### config.mk
export PLATFORM = ihp-sg13g2
export DESIGN_NAME = fifo_param_top
export DESIGN_NICKNAME = d
export VERILOG_FILES = /design/src/rtl/fifo_param_top.sv
export SDC_FILE = /design/constraint.sdc
export NUM_CORES = 1
export LEC_CHECK = 0
export ABC_CLOCK_PERIOD_IN_PS = 1100
export CAP_MARGIN = 20
export CORE_MARGIN = 24
export CORE_UTILIZATION = 24
export CTS_CLUSTER_SIZE = 5
export DETAILED_ROUTE_END_ITERATION = 7
export DONT_BUFFER_PORTS = 1
export PLACE_DENSITY_LB_ADDON = 0.12
export SYNTH_ARGS = -nofsm -noshare
export SYNTH_HDL_FRONTEND = slang
export SYNTH_SLANG_ARGS = --single-unit
### constraint.sdc
create_clock -name clk -period 1.1 [get_ports clk]
set_input_delay 0.33 -clock clk [delete_from_list [all_inputs] [get_ports clk]]
set_output_delay 0.33 -clock clk [all_outputs]
set_load 0.1 [all_outputs]
### src/rtl/fifo_param_top.sv
// Parametrised synchronous FIFO driven by a packed write/read/data command word.
// Provides occupancy count, threshold flags, sticky error flags and a synchronous flush.
module fifo_param_top #(
  parameter int unsigned DATA_W    = 4,
  parameter int unsigned ADDR_W    = 2,
  parameter int unsigned AF_THRESH = 3,
  parameter int unsigned AE_THRESH = 1
) (
  input  logic              clk,
  input  logic              reset,
  input  logic [DATA_W+1:0] vector_in,
  input  logic              flush,
  output logic [DATA_W-1:0] data_out,
  output logic [ADDR_W:0]   count,
  output logic              empty_flag,
  output logic              full_flag,
  output logic              almost_empty_flag,
  output logic              almost_full_flag,
  output logic              overflow_flag,
  output logic              underflow_flag
);

  localparam int unsigned    DEPTH     = 1 << ADDR_W;
  localparam logic [ADDR_W:0] DepthCnt = {1'b1, {ADDR_W{1'b0}}};
  localparam logic [ADDR_W:0] AfCnt    = AF_THRESH[ADDR_W:0];
  localparam logic [ADDR_W:0] AeCnt    = AE_THRESH[ADDR_W:0];

  logic [DATA_W-1:0] mem_q [DEPTH];
  logic [ADDR_W-1:0] wp_q, rp_q;
  logic [ADDR_W:0]   count_q, count_d;
  logic [DATA_W-1:0] data_q;
  logic              ovf_q, unf_q;

  logic              wr_cmd, rd_cmd, wr_ok, rd_ok, is_empty, is_full;
  logic [DATA_W-1:0] wdata;

  always_comb begin
    wr_cmd   = vector_in[DATA_W+1];
    rd_cmd   = vector_in[DATA_W];
    wdata    = vector_in[DATA_W-1:0];
    is_empty = (count_q == '0);
    is_full  = (count_q == DepthCnt);
    rd_ok    = rd_cmd && !is_empty;
    // A full FIFO still takes a write when a read frees a slot in the same cycle.
    wr_ok    = wr_cmd && (!is_full || rd_ok);
    count_d  = count_q;
    if (wr_ok && !rd_ok) begin
      count_d = count_q + (ADDR_W+1)'(1);
    end else if (rd_ok && !wr_ok) begin
      count_d = count_q - (ADDR_W+1)'(1);
    end
  end

  // Storage is deliberately not reset.
  always_ff @(posedge clk) begin
    if (wr_ok && !flush && !reset) begin
      mem_q[wp_q] <= wdata;
    end
  end

  always_ff @(posedge clk or posedge reset) begin
    if (reset) begin
      wp_q    <= '0;
      rp_q    <= '0;
      count_q <= '0;
      data_q  <= '0;
      ovf_q   <= 1'b0;
      unf_q   <= 1'b0;
    end else if (flush) begin
      wp_q    <= '0;
      rp_q    <= '0;
      count_q <= '0;
      ovf_q   <= 1'b0;
      unf_q   <= 1'b0;
    end else begin
      if (wr_ok) begin
        wp_q <= wp_q + ADDR_W'(1);
      end
      if (rd_ok) begin
        data_q <= mem_q[rp_q];
        rp_q   <= rp_q + ADDR_W'(1);
      end
      if (wr_cmd && !wr_ok) begin
        ovf_q <= 1'b1;
      end
      if (rd_cmd && !rd_ok) begin
        unf_q <= 1'b1;
      end
      count_q <= count_d;
    end
  end

  assign data_out          = data_q;
  assign count             = count_q;
  assign empty_flag        = is_empty;
  assign full_flag         = is_full;
  assign almost_empty_flag = (count_q <= AeCnt);
  assign almost_full_flag  = (count_q >= AfCnt);
  assign overflow_flag     = ovf_q;
  assign underflow_flag    = unf_q;

endmodule

==> reports/metrics.yaml, run 1 <==
yosysTopAreaCell: "dfrbpq_1"
clock_sinks: 29
die_h_um: 152
clk_latency_ns: 0.22
ctsRootBufferMaster: "buf_4"
worstMarginPinSlew_ns: 0.277
routed_wl_um: 4470
final_max_slew_viol_count: 0
dr.pass1.iters: 2
hold_violations: 0
p_leak_nw: 463
p_int_w: 0.00229
period_share_pct: 99.4
synthTopCellsByArea: "dfrbpq_1, mux2_1, mux4_1"
syn_to_final_growth_pct: 16.2
place_congestion: 0.474
coreArea_um2: 10200
fin_area_um2: 3040
post-route-drc-count: 0
fin_ws_ns: 0.00656
status: "complete, no violations"
netlist_instances: 115
drt-vias-per-instance: 5.50
powerDensity_nw_per_um2: 1000
grt_usage_pct: 2.87
startpoint_type: "flop"
dieWidth_um: 152
pin_count: 22
cp_cell_sequence: "nor2_2 > and2_2"
holdCritPathClass: "input port to flop"
yosysSeqAreaShare_pct: 54.3
postSynthAreaPerCell_um2: 22.8
clockBufferDepth: 2
slew_headroom_pct: 88.9
cts_tree: "built"
io_buffers: 0
drive_gt1_share_pct: 25.9
final_antenna_net_count: 0
power_switching_w: 0.000751
start_util_pct: 25.6
synth_commonest_cells: "dfrbpq_1, mux2_1, nor2_1"
route.vias.total: 869
antenna_found_initial: 0
cp.arrival_ns: 0.76
cts_inserted_buffers: 9
p_clk_share_pct: 20.2
drtIter0Drc: 17
ir_drop_uv: 6470
endpoint_kind: "primary output"
cp_slowest_cell: "and2_2"
drv_fanout: 0
dieArea_um2: 23200
skew_ns: 0.00591
grt_pass1_vias: 972
ys.flop_type: "dfrbpq_1"
grt_pass1_wl_um: 6900
switching_share_pct: 24.7
r2r_slack_ns: 0.09
power_frac_comb_pct: 20.5
cp.required_ns: 0.77
dp_hpwl_um: 3490
fmax_mhz: 915
crit_type: "flop to primary output"
setup_viol: 0
cap_violations: 0
wire_per_inst_um: 28.3
place_area_um2: 2810
fin_crit_ns: 1.09
yosysWarnings: 1
setup_tns_ns: 0
gr-total-overflow: 0
crit_fanout: 4
cts.reportedPaths.clkPinSlew_ns: 0.04
sequentialPowerShare_pct: 59.4
rsz0062_at_grt: "yes"
finalPower_w: 0.00304
netlist_area_um2: 2620
critPathMaxStageDelay_ns: 0.27
nets: 162
place_ws_ns: 0.0897
h-tree-depth: 3
taps: 0
yosysMostFrequentCell: "dfrbpq_1"
placementRows: 26
whs_ns: 0.164
antenna_cells: 0
ys_seq_elements: 29
synth_top_cell_area_share_pct: 54.3
ys_types: 32
grt_max_degree: 13
-- critical path: cells and delay by family (launching register included) --
kind / cells / cell delay, ns
simple gates: 2 / 0.35
flops: 1 / 0.20
-- final cells by class --
class	count	area [µm²]
fill	683	7200
sequential	29	1430
multi-input combinational	75	1060
timing repair buffer	20	236
clock buffer	13	160
tie	16	116
inverter	2	23.6
clock inverter	3	16.3
-- kinds of logic after synthesis --
| family | after synthesis | synth area share (%) |
|---|---|---|
| compound gates | 11 | 4.58 |
| xor+xnor | 4 | 2.22 |
| buf+inv | 10 | 5.06 |
| flops | 29 | 54.3 |
| mux | 25 | 20.4 |
| other cells | 1 | 0.277 |
| simple gates | 35 | 13.2 |
-- flip-flops by register name (all words and copies together) (netlist names) --
| register | count |
|---|---|
| count | 3 |
| data_out | 4 |
| mem_q | 16 |
| overflow_flag | 1 |
| rp_q | 2 |
| underflow_flag | 1 |
| wp_q | 2 |
-- stage by stage --
step                      util (%)  instances
final                         29.7        158
after global placement        27.4        137
after global routing          29.7        158
after detailed placement      27.4        137
after CTS                     29.6        157
after floorplan                  -        130
-- cell usage in the layout, fill, tap and decap left out, drive strengths merged, types with 2 or more instances in the layout --
cell,Yosys,layout
nor3,2,2
a21oi,7,7
xor2,3,3
buf,8,33
and3,2,2
tiehi,1,16
mux4,4,4
o21ai,2,2
dfrbpq,29,29
nand2,4,4
mux2,21,21
nand2b,2,2
nor2,11,11
nor2b,6,6
nand3,2,2
or3,2,2
inv,2,5
-- power groups by stage --
stage / logic, W / clock network [W] / registers, W
after global routing: 0.000660 / 0.000685 / 0.00183
after global placement: 0.000622 / 0 / 0.00183
after floorplan: 0.000261 / 0 / 0.00207
final: 0.000623 / 0.000613 / 0.00181
after CTS: 0.000630 / 0.000637 / 0.00181
after detailed placement: 0.000623 / 0 / 0.00183
-- per-layer routing --
layer	wire (µm)	global-route usage (%)	up-vias	share of wire, %
Metal3	2230	5.50	0	50
Metal1	-	-	497	-
Metal4	0	0	0	0
Metal2	2240	5.99	372	50
Metal5	0	0	-	0
-- repair_timing --
| item | CTS | global route |
|---|---|---|
| hold buffers | 0 | 0 |
| setup buffers | 4 | 1 |
| endpoints found under the setup margin | 4 | 8 |
| pin swaps | 3 | 1 |
| gates resized for setup | 2 | 2 |
-- final timing paths --
| check | from | endpoint | depth (start not counted) |
|---|---|---|---|
| worst max-delay path | count[0] | full_flag | 2 |
| min in group asynchronous | reset | count[0] | 1 |
| max in group asynchronous | reset | data_out[1] | 2 |
| worst min-delay path | flush | count[0] | 1 |
| worst max register to register | count[0] | mem_q[3][1] | 6 |
| worst min register to register | data_out[1] | data_out[1] | 1 |
No activity file was read; power rests on OpenSTA's default activity.
==> inputs of run 2 (changes only) <==
Settings changed: ABC_AREA from default to 1.
==> run 2 against run 1 <==
  * The flow now finishes with violations (setup timing)
  * First-iteration DRC count grew to 4.6 times the previous value
  * Register-to-register slack lost 0.07 ns
  * Synthesized area shrank 0.76%
  * Flip-flop and latch count is the same
  * Critical path depth grew 2
  * Maximum frequency shrank 2.3%
  * Die area shrank 0.52%
  * Power grew 45%
==> reports/metrics.yaml, run 2 <==
wire_per_inst_um: 22.0
metal4_usage_pct: 0
route.vias.total: 1162
mostFrequentLayoutCells: "o21ai_1, dfrbpq_1, inv_1, buf_1, nand2_1"
cp.arrival_ns: 0.79
drtIter0Drc: 78
multi_input_area_um2: 1000
ir_drop_uv: 10000
largest_register: "mem_q"
dieArea_um2: 23100
coreArea_um2: 10200
ys_types: 20
dr.pass1.iters: 4
grt_pass1_vias: 1229
grt_max_degree: 11
start_util_pct: 25.5
sequentialPowerShare_pct: 45.3
dp_hpwl_um: 3770
power_switching_w: 0.00164
slew_headroom_pct: 91.0
place_area_um2: 2910
place_ws_ns: -0.00600
drt-vias-per-instance: 5.26
clock_sinks: 29
power_frac_comb_pct: 40.4
cts.reportedPaths.clkPinSlew_ns: 0.04
skew_ns: 0.00618
final_max_slew_viol_count: 0
p_leak_nw: 444
post-route-drc-count: 0
clk_latency_ns: 0.22
dp_cells: 196
endpoint_kind: "primary output"
largest_reg_flops: 16
fin_crit_ns: 1.12
io_buffers: 0
fmax_mhz: 894
synth_top_cell_area_share_pct: 54.7
crit_fanout: 4
yosysWarnings: 1
grt_usage_pct: 3.11
syn_to_final_growth_pct: 23.1
fin_ws_ns: -0.0189
yosysSeqAreaShare_pct: 54.7
synthTopCellsByArea: "dfrbpq_1, o21ai_1, nand2_2"
antenna_cells: 0
use_metal3_pct: 5.37
cp.required_ns: 0.77
violations: "setup timing"
final_antenna_net_count: 0
startpoint_type: "flop"
period_share_pct: 102
clockBufferDepth: 2
hold_violations: 0
grt_busiest_layer: "Metal2"
cts_tree: "built"
fin_area_um2: 3200
ys_seq_elements: 29
mostFrequentLayoutCell: "o21ai_1"
powerDensity_nw_per_um2: 1380
h-tree-depth: 3
setup_viol: 2
dieWidth_um: 152
nets: 225
switching_share_pct: 37.2
gr-total-overflow: 0
routed_wl_um: 4870
netlist_area_um2: 2600
drive_gt1_share_pct: 23.5
ctsRootBufferMaster: "buf_4"
netlist_instances: 163
drv_fanout: 0
p_clk_share_pct: 14.2
die_h_um: 152
place_congestion: 0.503
worstMarginPinSlew_ns: 0.226
crit_type: "flop to primary output"
postSynthAreaPerCell_um2: 15.9
rsz0062_at_grt: "yes"
postCtsHoldBufs: 0
cap_violations: 0
setup_tns_ns: -0.0193
ys.flop_type: "dfrbpq_1"
status: "finished, violations left"
grt_pass1_wl_um: 7730
final-seq-area_um2: 1430
placementRows: 26
num-fill-cells: 713
metal2_usage_pct: 7.25
yosysMostFrequentCell: "o21ai_1"
taps: 0
holdCritPathClass: "input port to flop"
antenna_found_initial: 0
p_int_w: 0.00276
synth_commonest_cells: "o21ai_1, dfrbpq_1, inv_1"
yosysTopAreaCell: "dfrbpq_1"
pin_count: 22
cts_inserted_buffers: 9
final_cells: 221
[run 2: cell types whose count changed after synthesis, moves of 4 or more]
cell and delta:
inv_1 +18, nand2_2 +12, nand3_1 +4, mux2_1 -17, o21ai_1 +29, nand2_1 +16, a21oi_1 +5, mux4_1 -4
[run 2: kinds of logic (layout without fill, tap and decap cells)]
family / after synthesis / in the layout / synth area share, %
simple gates: 60 / 60 / 20.5
compound gates: 41 / 41 / 14.3
flops: 29 / 29 / 54.7
buf+inv: 27 / 70 / 6.78
mux: 4 / 4 / 2.80
other cells: 1 / 16 / 0.280
xor+xnor: 1 / 1 / 0.559
[run 2: metal layers]
metal / routed length, µm / vias to the layer above
Metal4: 8 / 0
Metal5: 0 / -
Metal3: 2390 / 4
Metal1: - / 646
Metal2: 2470 / 512
[run 2: critical path, cell delays in order (launching register included)]
cell,delay (ns)
dfrbpq_2,0.20
buf_1,0.09
buf_1,0.08
nor2_2,0.07
buf_8,0.12
[run 2: stage by stage]
stage                     util, %  total power (W)  hold WS, ns
final                        31.4          0.00440        0.160
after global routing         31.4          0.00465        0.133
after CTS                    30.9          0.00439        0.154
after detailed placement     28.6          0.00366        0.285
after global placement       28.6          0.00366        0.282
after floorplan                 -          0.00326        0.268
[run 2: power by group through the flow]
stage,Combinational [W],Sequential [W],Clock (W)
3_5_place_dp,0.00163,0.00203,0
2_1_floorplan,0.000801,0.00246,0
6_report,0.00178,0.00199,0.000625
4_1_cts,0.00173,0.00201,0.000655
5_1_grt,0.00192,0.00202,0.000711
3_3_place_gp,0.00163,0.00203,0
[run 2: area by class of cell]
| cell class | instances | share of cell area (%) |
|---|---|---|
| clock buffers | 13 | 5.00 |
| clock inverters | 3 | 0.511 |
| inverters | 23 | 4.66 |
| multi-input cells | 106 | 31.4 |
| flip-flops and latches | 29 | 44.6 |
| tie cells | 16 | 3.63 |
| repair buffers | 31 | 10.2 |
[run 2: path summary, 6_finish.rpt]
path                        startpoint  cells past startpoint           endpoint  slack [ns]
min in group asynchronous        reset                      2            rp_q[0]        0.47
max in group asynchronous        reset                      2           count[1]        0.58
hold / removal                   flush                      1     underflow_flag        0.16
setup / recovery              count[1]                      4  almost_empty_flag       -0.02
hold reg to reg            mem_q[0][1]                      2        mem_q[0][1]        0.29
setup reg to reg              count[1]                      9        mem_q[2][2]        0.02
[run 2: what timing repair did]
item	in CTS	in global routing
setup buffers	4	5
setup endpoints to repair	4	23
pin swaps	2	7
resized for setup	6	2
==> inputs of run 3 (changes only) <==
Settings changed: CORE_UTILIZATION 24 to 55, GPL_ROUTABILITY_DRIVEN from default to 0.
==> run 3 against run 2 <==
  * The flow now finishes without violations
  * Global-route usage grew 2.0 points
  * Flip-flop and latch count is the same
  * Non-clock buffer count grew 8
  * Register-to-register slack is essentially flat
  * Sequential power is essentially flat
  * Via count grew 8.0%
  * First-iteration DRC count grew 28%
  * Cell count grew 3.6%
  * Sequential share of layout area shrank 1.1 points
==> reports/metrics.yaml, run 3 (same netlist as run 2, synthesis figures left out) <==
dr.pass1.iters: 4
mostFrequentLayoutCell: "o21ai_1"
mostFrequentLayoutCells: "o21ai_1, dfrbpq_1, buf_1, inv_1"
ir_drop_uv: 4450
cp_slowest_cell: "dfrbpq_2"
reg2reg_from: "count[1]"
worstMarginPinSlew_ns: 0.221
cap_violations: 0
critPathMaxStageDelay_ns: 0.22
hold_path.startpoint: "flush"
sequentialPowerShare_pct: 46.6
hold_violations: 0
holdCritPathClass: "input port to flop"
fmax_mhz: 923
grt_usage_pct: 5.15
antenna_found_initial: 0
taps: 0
syn_to_final_growth_pct: 26.1
grt_pass1_vias: 1253
antenna_cells: 0
slew_headroom_pct: 91.2
route.vias.total: 1255
grt_pass1_wl_um: 7620
coreArea_um2: 4410
clockBufferDepth: 2
pin_count: 22
placementRows: 17
setup_viol: 0
nets: 233
ctsRootBufferMaster: "buf_2"
final_max_slew_viol_count: 0
routed_wl_um: 4870
p_leak_nw: 89.9
startpoint_type: "flop"
dieWidth_um: 117
power_switching_w: 0.00166
fin_ws_ns: 0.0164
whs_ns: 0.133
postCtsHoldBufs: 0
p_clk_share_pct: 10.8
start_util_pct: 58.9
cts_inserted_buffers: 9
p_int_w: 0.00267
gr-total-overflow: 0
r2r_slack_ns: 0.02
h-tree-depth: 3
clk_latency_ns: 0.24
cp.required_ns: 0.77
fin_crit_ns: 1.08
drv_fanout: 0
final_cells: 229
drive_gt1_share_pct: 27.5
dp_cells: 195
dieArea_um2: 13600
clock_sinks: 29
wire_per_inst_um: 21.3
crit_fanout: 5
grt_max_degree: 11
final_antenna_net_count: 0
crit_type: "flop to primary output"
crit_start: "count[1]"
largest_register: "mem_q"
num-fill-cells: 207
cp.arrival_ns: 0.75
skew_ns: 0.0143
dp_hpwl_um: 3560
switching_share_pct: 38.4
multi_input_area_um2: 1030
post-route-drc-count: 0
place_ws_ns: -0.0382
powerDensity_nw_per_um2: 1320
die_h_um: 117
cts.reportedPaths.clkPinSlew_ns: 0.06
endpoint_kind: "primary output"
final-seq-area_um2: 1430
drt-vias-per-instance: 5.48
rsz0062_at_grt: "yes"
io_buffers: 0
status: "complete, no violations"
cp_cell_sequence: "nor2_2 > nand2_2 > inv_8"
drtIter0Drc: 100
period_share_pct: 98.5
cts_tree: "built"
power_frac_comb_pct: 42.5
largest_reg_flops: 16
==> run 3: cell types whose count changed in the layout (fill, tap and decap cells not counted), moves of 3 or more <==
cell,before,now
a21oi_1,10,7
a21oi_2,0,3
buf_2,7,17
buf_4,12,4
buf_1,21,25
==> run 3: metrics by stage <==
stage | cell area (µm²) | setup TNS [ns] | utilization (%) | total power, W
3_3_place_gp | 2940 | -0.00313 | 66.6 | 0.00363
5_1_grt | 3270 | -0.620 | 74.2 | 0.00454
3_5_place_dp | 2940 | -0.138 | 66.6 | 0.00366
6_report | 3270 | 0 | 74.2 | 0.00433
2_1_floorplan | 2730 | -1.13 | - | 0.00326
4_1_cts | 3120 | -0.0223 | 70.7 | 0.00420
==> run 3: final timing paths <==
| check | endpoint | cells past startpoint |
|---|---|---|
| setup reg to reg | count[1] | 8 |
| max in group asynchronous | underflow_flag | 3 |
| hold / removal | overflow_flag | 1 |
| min in group asynchronous | data_out[0] | 2 |
| hold reg to reg | mem_q[1][3] | 2 |
| setup / recovery | empty_flag | 3 |
==> run 3: worst max-delay path, delay by kind of cell (launching register included) <==
kind | cells | cell delay (ns)
simple gates | 2 | 0.21
buf+inv | 1 | 0.09
flops | 1 | 0.22
==> run 3: what timing repair did <==
item,4_1_cts,5_1_grt
resized for setup,3,9
setup endpoints to repair,3,27
pin swaps,2,7
setup buffers,4,14
==> run 3: area by class of cell <==
type | count | share of cell area [%]
clock buffers | 13 | 3.38
clock inverters | 3 | 0.499
inverters | 23 | 4.60
multi-input cells | 106 | 31.5
flip-flops and latches | 29 | 43.5
tie cells | 16 | 3.55
repair buffers | 39 | 13.0
==> run 3: routing by layer <==
metal   vias to the layer above  wire (µm)  GRT usage, %
Metal2                      567       2540          12.6
Metal3                       27       2190          8.44
Metal4                        2        130        0.0340
Metal1                      659          -             -
Metal5                        -          4             0
==> run 3: power groups by stage <==
stage | combinational [W] | clock (W) | sequential, W
2_1_floorplan | 0.000801 | 0 | 0.00246
4_1_cts | 0.00169 | 0.000480 | 0.00203
6_report | 0.00184 | 0.000468 | 0.00202
3_3_place_gp | 0.00158 | 0 | 0.00205
5_1_grt | 0.00195 | 0.000537 | 0.00205
3_5_place_dp | 0.00160 | 0 | 0.00206
